[config.mk]
export PLATFORM = asap7
export DESIGN_NAME = alu_ctrl_seq
export DESIGN_NICKNAME = d
export VERILOG_FILES = /design/src/rtl/alu_ctrl_seq.sv
export SDC_FILE = /design/constraint.sdc
export NUM_CORES = 1
export LEC_CHECK = 0
export BUFFER_PORTS_ARGS = -buffer_cell BUFx2_ASAP7_75t_R
export CAP_MARGIN = 20
export CORE_MARGIN = 0.75
export CORE_UTILIZATION = 31
export CORNER = BC
export DETAILED_ROUTE_END_ITERATION = 7
export MAX_ROUTING_LAYER = M5
export SLEW_MARGIN = 10
export SYNTH_ARGS = -nofsm -noshare
export SYNTH_HDL_FRONTEND = slang
export SYNTH_SLANG_ARGS = --single-unit
[constraint.sdc]
# times in ps, capacitances in fF
create_clock -name Clk -period 320 [get_ports Clk]
set_clock_uncertainty 10 [all_clocks]
set_input_delay 64 -clock Clk [delete_from_list [all_inputs] [get_ports Clk]]
set_output_delay 64 -clock Clk [all_outputs]
set_load 2 [all_outputs]
[src/rtl/alu_ctrl_seq.sv]
// alu_ctrl_seq: registered, handshaked ALU-control decode stage between ID and EX.
// Ports: Clk, Rst_n, in_valid/in_ready, opcode, funct, flush, out_valid/out_ready,
//   alu_ctrl, is_mul, is_branch, is_jump, illegal, err_sticky, err_clr.
//   Optional macro ALUCTL_ERR_STICKY_EN enables the sticky illegal flag.
module alu_ctrl_seq #(
  parameter int CTRL_W     = 6,
  parameter int MUL_CYCLES = 3
) (
  input  logic              Clk,
  input  logic              Rst_n,
  input  logic              in_valid,
  output logic              in_ready,
  input  logic [5:0]        opcode,
  input  logic [5:0]        funct,
  input  logic              flush,
  output logic              out_valid,
  input  logic              out_ready,
  output logic [CTRL_W-1:0] alu_ctrl,
  output logic              is_mul,
  output logic              is_branch,
  output logic              is_jump,
  output logic              illegal,
  output logic              err_sticky,
  input  logic              err_clr
);

  localparam int CNT_W = $clog2(MUL_CYCLES + 1);
  localparam bit MUL_HOLD = (MUL_CYCLES > 1);

  typedef enum logic {IDLE, MUL_WAIT} state_t;

  typedef struct packed {
    logic [5:0] code;
    logic       mul;
    logic       br;
    logic       jmp;
    logic       ill;
  } res_t;

  state_t     state_q, state_d;
  logic [CNT_W-1:0] cnt_q, cnt_d;
  logic       ov_q, ov_d;
  res_t       out_q, out_d;
  res_t       hold_q, hold_d;
  res_t       dec;
  logic       accept;
  logic       load;

  always_comb begin
    dec = '{code: 6'h3f, mul: 1'b0, br: 1'b0,
            jmp: 1'b0, ill: 1'b0};
    if (opcode == 6'b000000) begin
      unique case (funct)
        6'b100000, 6'b100010, 6'b100100,
        6'b100101, 6'b100111, 6'b100110,
        6'b000000, 6'b000010, 6'b101010:
          dec.code = funct;
        6'b011000: begin
          dec.code = funct;
          dec.mul  = 1'b1;
        end
        6'b001000: dec.jmp = 1'b1;
        default:   dec.ill = 1'b1;
      endcase
    end else begin
      unique case (opcode)
        6'b100011, 6'b101011, 6'b100000,
        6'b101000, 6'b100001, 6'b101001,
        6'b001000:
          dec.code = 6'b100000;
        6'b001100: dec.code = 6'b100100;
        6'b001101: dec.code = 6'b100101;
        6'b001110: dec.code = 6'b100110;
        6'b001010: dec.code = 6'b101010;
        6'b000001, 6'b000100, 6'b000101,
        6'b000110, 6'b000111: begin
          dec.code = opcode;
          dec.br   = 1'b1;
        end
        6'b000010, 6'b000011: dec.jmp = 1'b1;
        default:              dec.ill = 1'b1;
      endcase
    end
  end

  assign in_ready = Rst_n && (state_q == IDLE)
                 && (!ov_q || out_ready) && !flush;
  assign accept = in_valid && in_ready;

  always_comb begin
    state_d = state_q;
    cnt_d   = cnt_q;
    ov_d    = ov_q;
    out_d   = out_q;
    hold_d  = hold_q;
    load    = 1'b0;
    if (flush) begin
      state_d = IDLE;
      cnt_d   = '0;
      ov_d    = 1'b0;
    end else begin
      if (ov_q && out_ready) ov_d = 1'b0;
      unique case (state_q)
        IDLE: begin
          if (accept) begin
            if (dec.mul && MUL_HOLD) begin
              state_d = MUL_WAIT;
              cnt_d   = CNT_W'(MUL_CYCLES - 1);
              hold_d  = dec;
            end else begin
              ov_d  = 1'b1;
              out_d = dec;
              load  = 1'b1;
            end
          end
        end
        MUL_WAIT: begin
          // Counter runs down to 0; the following edge publishes,
          // giving MUL_CYCLES edges from acceptance to out_valid.
          if (cnt_q == '0) begin
            state_d = IDLE;
            ov_d    = 1'b1;
            out_d   = hold_q;
          end else begin
            cnt_d = cnt_q - CNT_W'(1);
          end
        end
        default: state_d = IDLE;
      endcase
    end
  end

  always_ff @(posedge Clk or negedge Rst_n) begin
    if (!Rst_n) begin
      state_q <= IDLE;
      cnt_q   <= '0;
      ov_q    <= 1'b0;
      out_q   <= '0;
      hold_q  <= '0;
    end else begin
      state_q <= state_d;
      cnt_q   <= cnt_d;
      ov_q    <= ov_d;
      out_q   <= out_d;
      hold_q  <= hold_d;
    end
  end

`ifdef ALUCTL_ERR_STICKY_EN
  logic err_q, err_d;

  always_comb begin
    err_d = err_q;
    if (err_clr) err_d = 1'b0;
    if (load && out_d.ill) err_d = 1'b1;
  end

  always_ff @(posedge Clk or negedge Rst_n) begin
    if (!Rst_n) err_q <= 1'b0;
    else        err_q <= err_d;
  end

  assign err_sticky = err_q;
`else
  logic unused_err_clr;
  assign unused_err_clr = err_clr;
  assign err_sticky = 1'b0;
`endif

  assign out_valid = ov_q;
  assign alu_ctrl  = CTRL_W'(out_q.code);
  // Stale flags are masked so only a valid result reports them.
  assign is_mul    = ov_q & out_q.mul;
  assign is_branch = ov_q & out_q.br;
  assign is_jump   = ov_q & out_q.jmp;
  assign illegal   = ov_q & out_q.ill;

endmodule

==> summary.md, run 1 <==
| Metric | Value |
|---|---|
| Status | finished, final reports clean |
| Placed Area | 27.1 um2 |
| Post-DP HPWL | 339 um |
| Startpoint types | register |
| Post-synthesis register bit count | 24 |
| N_diodes | 0 |
| IO buf count | 28 |
| Routed Antenna Nets | 0 |
| H-tree Lvls | 1 |
| Worst Max-Slew Pin Slew | 61.2 ps |
| Area growth from synthesis to layout | 17.3% |
| Fin crit period | 249 ps |
| DIE AREA | 104 um2 |
| Routed wire length per instance | 1.56 um |
| Slew Limit Fails | 0 |
| Final net count | 237 |
| Maximum buffer depth of the clock tree | 2 |
| Hold_buf cts | 0 |
| Async SR Flop Fraction | 100% |
| Die width | 10.2 um |
| Most frequent cells in the layout | 31 x BUFx2, 24 x DFFASRHQNx1, 24 x TIEHIx1, 22 x INVx1, 14 x NOR2x1 |
| Initial core utilization | 32.3% |
| Peak supply drop | 1.96 mV |
| CTS tree | done |
| Post-synth cell types | 35 |
| Synthesis Warnings | 1 |
| Slowest cell delay on critical path | 68 ps |
| Cell taking the most area after synthesis | DFFASRHQNx1 |
| Worst Hold Depth | 2 |
| Largest net degree at the start of global routing | 26 |
| Syn_area_per_cell | 0.133 um2 |
| WL M3 | 208 um |
| CTS Buf Count | 3 |
| Clock-pin slew on the worst setup and hold paths | 31 ps |
| Sequential share of the synthesized area | 39.0% |
| Boundary Pins | 31 |
| Setup TNS | 0 ps |
| Delay-heaviest family, CP | flip-flops |
| Top FF cell, synth | DFFASRHQNx1 |
| Setup crit end kind | output port |
| Fin crit share | 77.8% |
| Synthesized instance count | 175 |
| DRC Markers | 0 |
| Slew headroom | 80.9% |
| Layout Cells excl Fill | 280 |
| First-pass GRT wire length | 732 um |
| Cell area after layout | 27.4 um2 |
| Cell Area, Synth | 23.3 um2 |
| First-pass DRT Iterations | 2 |
| Max Freq | 4020 MHz |
| Post-Route WL | 437 um |
| CTS sink count | 24 |
| Maximum fanout along the worst path | 7 |
| Ranking of synthesized cells by area | DFFASRHQNx1 39%, OA211x2 5.5%, NOR2x1 5.3% |
| Required @ worst endpoint | 246 ps |
| Final GP Congestion | 0.574 |
| Vias in the first global route | 1620 |
| Core Footprint | 72.3 um2 |
| Slowest-stage cell, CP | DFFASRHQNx1 |
| Worst Path Class, Setup | reg2out |
| Grt ovf | 0 |
| Post-CTS sizing | 0 |
| Postcts setup bufs | 0 |
| Max_cap viols | 0 |
| M2 wire length | 183 um |
| CTS Root Cell | BUFx2 |
| Routed vias | 1658 |
| Final setup fails | 0 |
| Filler Cell Count | 402 |
| PD cells | 7860 nW/um2 |
| Pleak | 13.7 nW |
| Worst path cell trace | OR2x2, AND4x2, BUFx2 |
| Hold WC Path Type | in2reg |
| All-layer global routing usage | 7.21% |
| WL M4 | 31 um |
| Final Hold Slack | 24.5 ps |
| Clock insertion delay at the later pin of the skew report | 37 ps |
| Bufs and invs on worst path | 1 |
| Post-synth top area share | 39.0% |
| Placed Cells | 276 |
| Die height | 10.2 um |
| Final hold viol count | 0 |
| Commonest non-fill, non-tap cell in the layout | BUFx2 |
| Fraction of layout cells with a size suffix above 1 | 36.2% |
| CP Data Arrival Time | 175 ps |
| Routed vias/inst | 5.92 |
| WP depth | 3 |
| Total power | 0.215 mW |
| DRT iter0 DRCs | 103 |
| RSZ-0062 raised after global routing | false |
| Worst R2R Path Depth | 7 |
| # rows | 31 |
cells in the mapped netlist, types with 2 or more instances:
library cell  number
DFFASRHQNx1       24
INVx1             22
NOR2x1            14
OA211x2           11
AO21x1             8
BUFx2              8
NAND2x1            8
OA21x2             8
AND2x2             7
OR3x1              7
OAI21x1            6
OR2x2              6
AOI21x1            5
OR4x1              5
AND3x1             4
BUFx3              4
BUFx6f             3
OA22x2             3
OAI22x1            3
XOR2x2             3
AO221x1            2
worst paths after layout:
path | to | slack, ps | start
max in group asynchronous | hold_q[2] | 251 | Rst_n
worst min-delay path | cnt_q[0] | 24 | flush
worst min register to register | hold_q[3] | 27 | hold_q[3]
min in group asynchronous | hold_q[3] | 31 | Rst_n
worst max register to register | alu_ctrl[4] | 80 | state_q
worst max-delay path | in_ready | 71 | out_valid
cell type report:
cell class              count  area, um2  share of cell area (%)
multi-input cells         111       11.8                    42.9
flip-flops and latches     24       9.10                    33.2
repair buffers             31       2.30                    8.42
well taps                  62       1.81                    6.61
tie cells                  25       1.09                    4.00
inverters                  23       1.02                    3.73
clock buffers               3      0.219                   0.799
clock inverters             1     0.0729                   0.266
through the flow:
stage,utilization [%],worst slack [ps]
after global placement,37.4,57.5
final,37.8,71.1
after global routing,37.8,63.9
after detailed placement,37.4,57.1
after CTS,37.8,69.7
after floorplan,-,96.7
cell families after synthesis:
logic type | synth area share [%]
XOR/XNOR | 2.06
other | 0.375
AO/OA/AOI/OAI | 24.6
buffers and inverters | 10.3
flip-flops | 39.0
AND/OR/NAND/NOR | 23.8
power by group:
part / switching, mW / leakage (nW) / internal (mW)
sequential: 0.00588 / 2.88 / 0.0988
combinational: 0.0315 / 10.6 / 0.0285
clock: 0.0357 / 0.179 / 0.0147
total: 0.0731 / 13.7 / 0.142
state kept, by name, summed over array words and instances (netlist names):
name,flops
hold_q,10
alu_ctrl,6
out_q,4
cnt_q,2
out_valid,1
state_q,1
metal layers:
| metal | track usage, % | part of all wire, % |
|---|---|---|
| M5 | 1.18 | 3.0 |
| M6 | - | 0 |
| M4 | 1.82 | 7.1 |
| M2 | 13.1 | 42 |
| M7 | - | 0 |
| M3 | 10.9 | 48 |
Note: power is estimated with default switching activity, not from simulation.
==> inputs of run 2 (changes only) <==
clock period = 240 ps   (was 320 ps; I/O delays follow)
==> summary.md, run 2 (same netlist as run 1, synthesis figures left out) <==
| Metric | Value |
|---|---|
| Cell area after layout | 28.2 um2 (was 27.4 um2) |
| Bufs and invs on worst path | 1 (unchanged) |
| Peak supply drop | 2.92 mV (was 1.96 mV) |
| Die height | 10.2 um (unchanged) |
| Hold_buf cts | 0 (unchanged) |
| Slowest-stage cell, CP | DFFASRHQNx1 (unchanged) |
| Die width | 10.2 um (unchanged) |
| Setup crit end kind | output port (unchanged) |
| Max reg flops | 10 (unchanged) |
| Worst Max-Slew Pin Slew | 56.4 ps (was 61.2 ps) |
| Grt ovf | 0 (unchanged) |
| Maximum fanout along the worst path | 7 (unchanged) |
| Slew Limit Fails | 0 (unchanged) |
| Slowest cell delay on critical path | 65 ps (was 68 ps) |
| Area growth from synthesis to layout | 20.7% (was 17.3%) |
| All-layer global routing usage | 6.92% (was 7.21%) |
| DRT iter0 DRCs | 25 (was 103) |
| Most frequent cells in the layout | 31 x BUFx2, 24 x DFFASRHQNx1, 24 x TIEHIx1, 22 x INVx1, 14 x NOR2x1 (unchanged) |
| CTS Buf Count | 3 (unchanged) |
| First-pass DRT Iterations | 2 (unchanged) |
| Worst Hold Depth | 2 (unchanged) |
| Max_cap viols | 0 (unchanged) |
| Startpoint types | register (unchanged) |
| Fraction of layout cells with a size suffix above 1 | 38.8% (was 36.2%) |
| IO buf count | 28 (unchanged) |
| Vias in the first global route | 1601 (was 1620) |
| Pleak | 14.6 nW (was 13.7 nW) |
| CTS sink count | 24 (unchanged) |
| CTS Root Cell | BUFx2 (unchanged) |
| Final hold viol count | 0 (unchanged) |
| # rows | 31 (unchanged) |
| DIE AREA | 104 um2 (unchanged) |
| Delay-heaviest family, CP | flip-flops (unchanged) |
| Routed wire length per instance | 1.45 um (was 1.56 um) |
| Placed Area | 27.9 um2 (was 27.1 um2) |
| Initial core utilization | 32.3% (unchanged) |
| Flop2flop setup slack | 37 ps (was 80 ps) |
| Final setup fails | 0 (unchanged) |
| WL M4 | 25 um (was 31 um) |
| Fin crit period | 212 ps |
| Core Footprint | 72.3 um2 (unchanged) |
| M2 wire length | 182 um (was 183 um) |
| Final net count | 246 (was 237) |
| Largest net degree at the start of global routing | 25 (was 26) |
| Routed vias | 1660 (was 1658) |
| Crit path launch | state_q (was out_valid) |
| Required @ worst endpoint | 182 ps (was 246 ps) |
| CP endpoint | in_ready (unchanged) |
| Routed Antenna Nets | 0 (unchanged) |
| Worst R2R Path Depth | 6 (was 7) |
| DRC Markers | 0 (unchanged) |
| Worst reg2reg path endpoint | alu_ctrl[5] (was alu_ctrl[4]) |
| Top sig layer | M5 (unchanged) |
| H-tree Lvls | 1 (unchanged) |
| CP Data Arrival Time | 154 ps (was 175 ps) |
| PD cells | 10300 nW/um2 (was 7860 nW/um2) |
| Post-DP HPWL | 342 um (was 339 um) |
| Commonest non-fill, non-tap cell in the layout | BUFx2 (unchanged) |
| N_diodes | 0 (unchanged) |
| Clock-pin slew on the worst setup and hold paths | 31 ps (about the same) |
| WP depth | 2 (was 3) |
| Largest Register | hold_q (unchanged) |
| Status | finished, final reports clean (unchanged) |
| Setup TNS | 0 ps (unchanged) |
| Routed vias/inst | 5.74 (was 5.92) |
| Postcts setup bufs | 0 (unchanged) |
| WL M3 | 198 um (was 208 um) |
| Slew headroom | 82.4% (was 80.9%) |
| Boundary Pins | 31 (unchanged) |
| Fin crit share | 88.5% |
| Hold WC Path Type | in2reg (unchanged) |
| Max Freq | 4710 MHz |
| First-pass GRT wire length | 711 um (was 732 um) |
| Final GP Congestion | 0.567 (was 0.574) |
| Worst path cell trace | AND4x2, BUFx2 (was OR2x2, AND4x2, BUFx2) |
| RR Startpoint | state_q (unchanged) |
| RSZ-0062 raised after global routing | false (unchanged) |
| Maximum buffer depth of the clock tree | 2 (unchanged) |
| CTS tree | done (unchanged) |
| Post-Route WL | 419 um (was 437 um) |
| Worst Path Class, Setup | reg2out (unchanged) |
| Post-CTS sizing | 0 (unchanged) |
| Clock insertion delay at the later pin of the skew report | 37 ps (about the same) |
[run 2: through the flow]
step                      setup slack, ps  power (mW)  hold slack [ps]  std cells  util [%]
after floorplan                      32.7       0.207             21.1        198         -
after global placement               11.8       0.226             26.6        285      38.5
after detailed placement             12.1       0.226             26.5        285      38.5
after CTS                            27.8       0.291             7.47        289      38.9
after global routing                 22.4       0.301             6.21        289      38.9
final                                27.7       0.289             7.78        289      38.9
[run 2: power by group]
part / switching (mW) / internal (mW)
combinational: 0.0425 / 0.0398
sequential: 0.00753 / 0.132
clock: 0.0478 / 0.0196
[run 2: routing by layer]
metal	up-vias	GRT usage, %
M3	67	10.4
M4	19	1.82
M1	670	-
M5	0	0.925
M7	-	-
M2	904	12.8
M6	0	-
[run 2: how the worst min path moves through the flow]
stage / to / startpoint
2_1_floorplan: alu_ctrl[0] / Rst_n
3_3_place_gp: hold_q[3] / hold_q[3]
3_5_place_dp: hold_q[3] / hold_q[3]
4_1_cts: out_valid / flush
5_1_grt: cnt_q[0] / flush
6_report: out_valid / flush
[run 2: cell type report]
type,count,area [um2]
clock inverter,1,0.0729
tap,62,1.81
multi-input combinational,111,11.8
sequential,24,9.10
tie,25,1.09
clock buffer,3,0.219
inverter,23,1.02
timing repair buffer,40,3.09
fill,387,44.2
[run 2: worst reg2reg max path, stage delays in order (launching register included)]
cell	delay [ps]
DFFASRHQNx1	65
INVx2	10
OR4x1	25
AO21x1	21
NAND2x1	18
BUFx3	22
OA22x2	20
==> inputs of run 3 (changes only) <==
clock period = 230 ps   (was 240 ps; I/O delays follow)
==> summary.md, run 3 (same netlist as run 1, synthesis figures left out) <==
| Metric | Value |
|---|---|
| CTS Buf Count | 3 (unchanged) |
| Grt ovf | 0 (unchanged) |
| Setup TNS | 0 ps (unchanged) |
| Required @ worst endpoint | 174 ps (was 182 ps) |
| Maximum buffer depth of the clock tree | 2 (unchanged) |
| Max_cap viols | 0 (unchanged) |
| CP Data Arrival Time | 168 ps (was 154 ps) |
| Routed Antenna Nets | 0 (unchanged) |
| Largest Register | hold_q (unchanged) |
| Routed wire length per instance | 1.51 um (was 1.45 um) |
| Fraction of layout cells with a size suffix above 1 | 39.3% (was 38.8%) |
| Largest net degree at the start of global routing | 25 (unchanged) |
| Worst Hold Depth | 2 (unchanged) |
| # rows | 31 (unchanged) |
| Total power | 0.303 mW (was 0.289 mW) |
| Fin crit period | 224 ps |
| Worst Max-Slew Pin Slew | 56.1 ps (was 56.4 ps) |
| Post-Route WL | 438 um (was 419 um) |
| CTS sink count | 24 (unchanged) |
| Pleak | 14.8 nW (was 14.6 nW) |
| Hold_buf cts | 0 (unchanged) |
| M2 wire length | 181 um (was 182 um) |
| RR Startpoint | state_q (unchanged) |
| Post-CTS sizing | 0 (unchanged) |
| Fin crit share | 97.2% |
| Bufs and invs on worst path | 2 (was 1) |
| Worst R2R Path Depth | 6 (unchanged) |
| All-layer global routing usage | 7.02% (was 6.92%) |
| Place WS | 2.54 ps (was 12.1 ps) |
| RSZ-0062 raised after global routing | false (unchanged) |
| Setup crit end kind | output port (unchanged) |
| First-pass DRT Iterations | 2 (unchanged) |
| DRT iter0 DRCs | 26 (was 25) |
| Area growth from synthesis to layout | 21.4% (was 20.7%) |
| CTS tree | done (unchanged) |
| Die width | 10.2 um (unchanged) |
| Worst path cell trace | BUFx3, AND4x2, BUFx2 (was AND4x2, BUFx2) |
| Hold path start | flush (unchanged) |
| Flop2flop setup slack | 29 ps (was 37 ps) |
| Boundary Pins | 31 (unchanged) |
| Commonest non-fill, non-tap cell in the layout | BUFx2 (unchanged) |
| Routed vias | 1705 (was 1660) |
| Maximum fanout along the worst path | 11 (was 7) |
| Hold WC Path Type | in2reg (unchanged) |
| Post-DP HPWL | 352 um (was 342 um) |
| Initial core utilization | 32.3% (unchanged) |
| Worst Path Class, Setup | reg2out (unchanged) |
| WL M3 | 209 um (was 198 um) |
| Vias in the first global route | 1539 (was 1601) |
| Slowest-stage cell, CP | DFFASRHQNx1 (unchanged) |
| WL M4 | 33 um (was 25 um) |
| Most frequent cells in the layout | 31 x BUFx2, 24 x DFFASRHQNx1, 24 x TIEHIx1, 22 x INVx1 (was 31 x BUFx2, 24 x DFFASRHQNx1, 24 x TIEHIx1, 22 x INVx1, 14 x NOR2x1) |
| Final net count | 248 (was 246) |
| Core Footprint | 72.3 um2 (unchanged) |
| DRC Markers | 0 (unchanged) |
| Routed vias/inst | 5.86 (was 5.74) |
| IO buf count | 28 (unchanged) |
| Status | finished, final reports clean (unchanged) |
| PD cells | 10700 nW/um2 (was 10300 nW/um2) |
| Clock insertion delay at the later pin of the skew report | 37 ps (about the same) |
| Final WS setup | 6.40 ps (was 27.7 ps) |
| Startpoint types | register (unchanged) |
| H-tree Lvls | 1 (unchanged) |
| Max reg flops | 10 (unchanged) |
| N_diodes | 0 (unchanged) |
| CTS Root Cell | BUFx2 (unchanged) |
| Clock-pin slew on the worst setup and hold paths | 32 ps (was 31 ps) |
| Final hold viol count | 0 (unchanged) |
| Final GP Congestion | 0.590 (was 0.567) |
| DIE AREA | 104 um2 (unchanged) |
| Hold EP | out_valid (unchanged) |
| Delay-heaviest family, CP | flip-flops (unchanged) |
| Slew headroom | 82.5% (was 82.4%) |
| Die height | 10.2 um (unchanged) |
| Worst reg2reg path endpoint | cnt_q[1] (was alu_ctrl[5]) |
| Peak supply drop | 4.07 mV (was 2.92 mV) |
| Slowest cell delay on critical path | 58 ps (was 65 ps) |
| Slew Limit Fails | 0 (unchanged) |
| First-pass GRT wire length | 711 um (unchanged) |
| Postcts setup bufs | 0 (unchanged) |
| Final setup fails | 0 (unchanged) |
| Max Freq | 4470 MHz |
run 3: changes by cell type in the layout (fill, tap and decap cells not counted), sizes merged:
cell  before  now
BUF       43   45
run 3: report_power, final:
group | total, mW | switching, mW | leakage, nW | internal (mW)
Clock | 0.0709 | 0.0504 | 0.179 | 0.0205
Combinational | 0.0869 | 0.0447 | 11.7 | 0.0422
Sequential | 0.145 | 0.00788 | 2.88 | 0.138
run 3: how the worst max path moves through the flow:
| stage | from | end | depth (start not counted) |
|---|---|---|---|
| detailed placement | funct[2] | out_q[1] | 7 |
| global placement | funct[2] | out_q[1] | 7 |
| global route | state_q | in_ready | 3 |
| finish | state_q | in_ready | 3 |
| floorplan | opcode[5] | alu_ctrl[5] | 8 |
| CTS | state_q | in_ready | 3 |
run 3: routing by layer:
layer  up-vias  track usage [%]  share of wire, %
M5           0            0.925               3.2
M2         934             13.1                41
M4          17             1.73               7.5
M6           0                -                 0
M1         674                -                 -
M3          80             10.5                48
M7           -                -                 0
run 3: layout make-up:
type | instances | area, um2
inverter | 23 | 1.02
timing repair buffer | 42 | 3.27
sequential | 24 | 9.10
clock buffer | 3 | 0.219
tap | 62 | 1.81
clock inverter | 1 | 0.0729
tie | 25 | 1.09
multi-input combinational | 111 | 11.8
fill | 389 | 44.0
run 3: stage by stage:
step	cell area [um2]	hold slack [ps]	utilization, %	instances
after floorplan	24.3	19.1	-	198
after global placement	28.0	26.5	38.8	287
after detailed placement	28.0	27.0	38.8	287
after CTS	28.3	5.03	39.2	291
after global routing	28.3	3.69	39.2	291
final	28.3	5.23	39.2	291
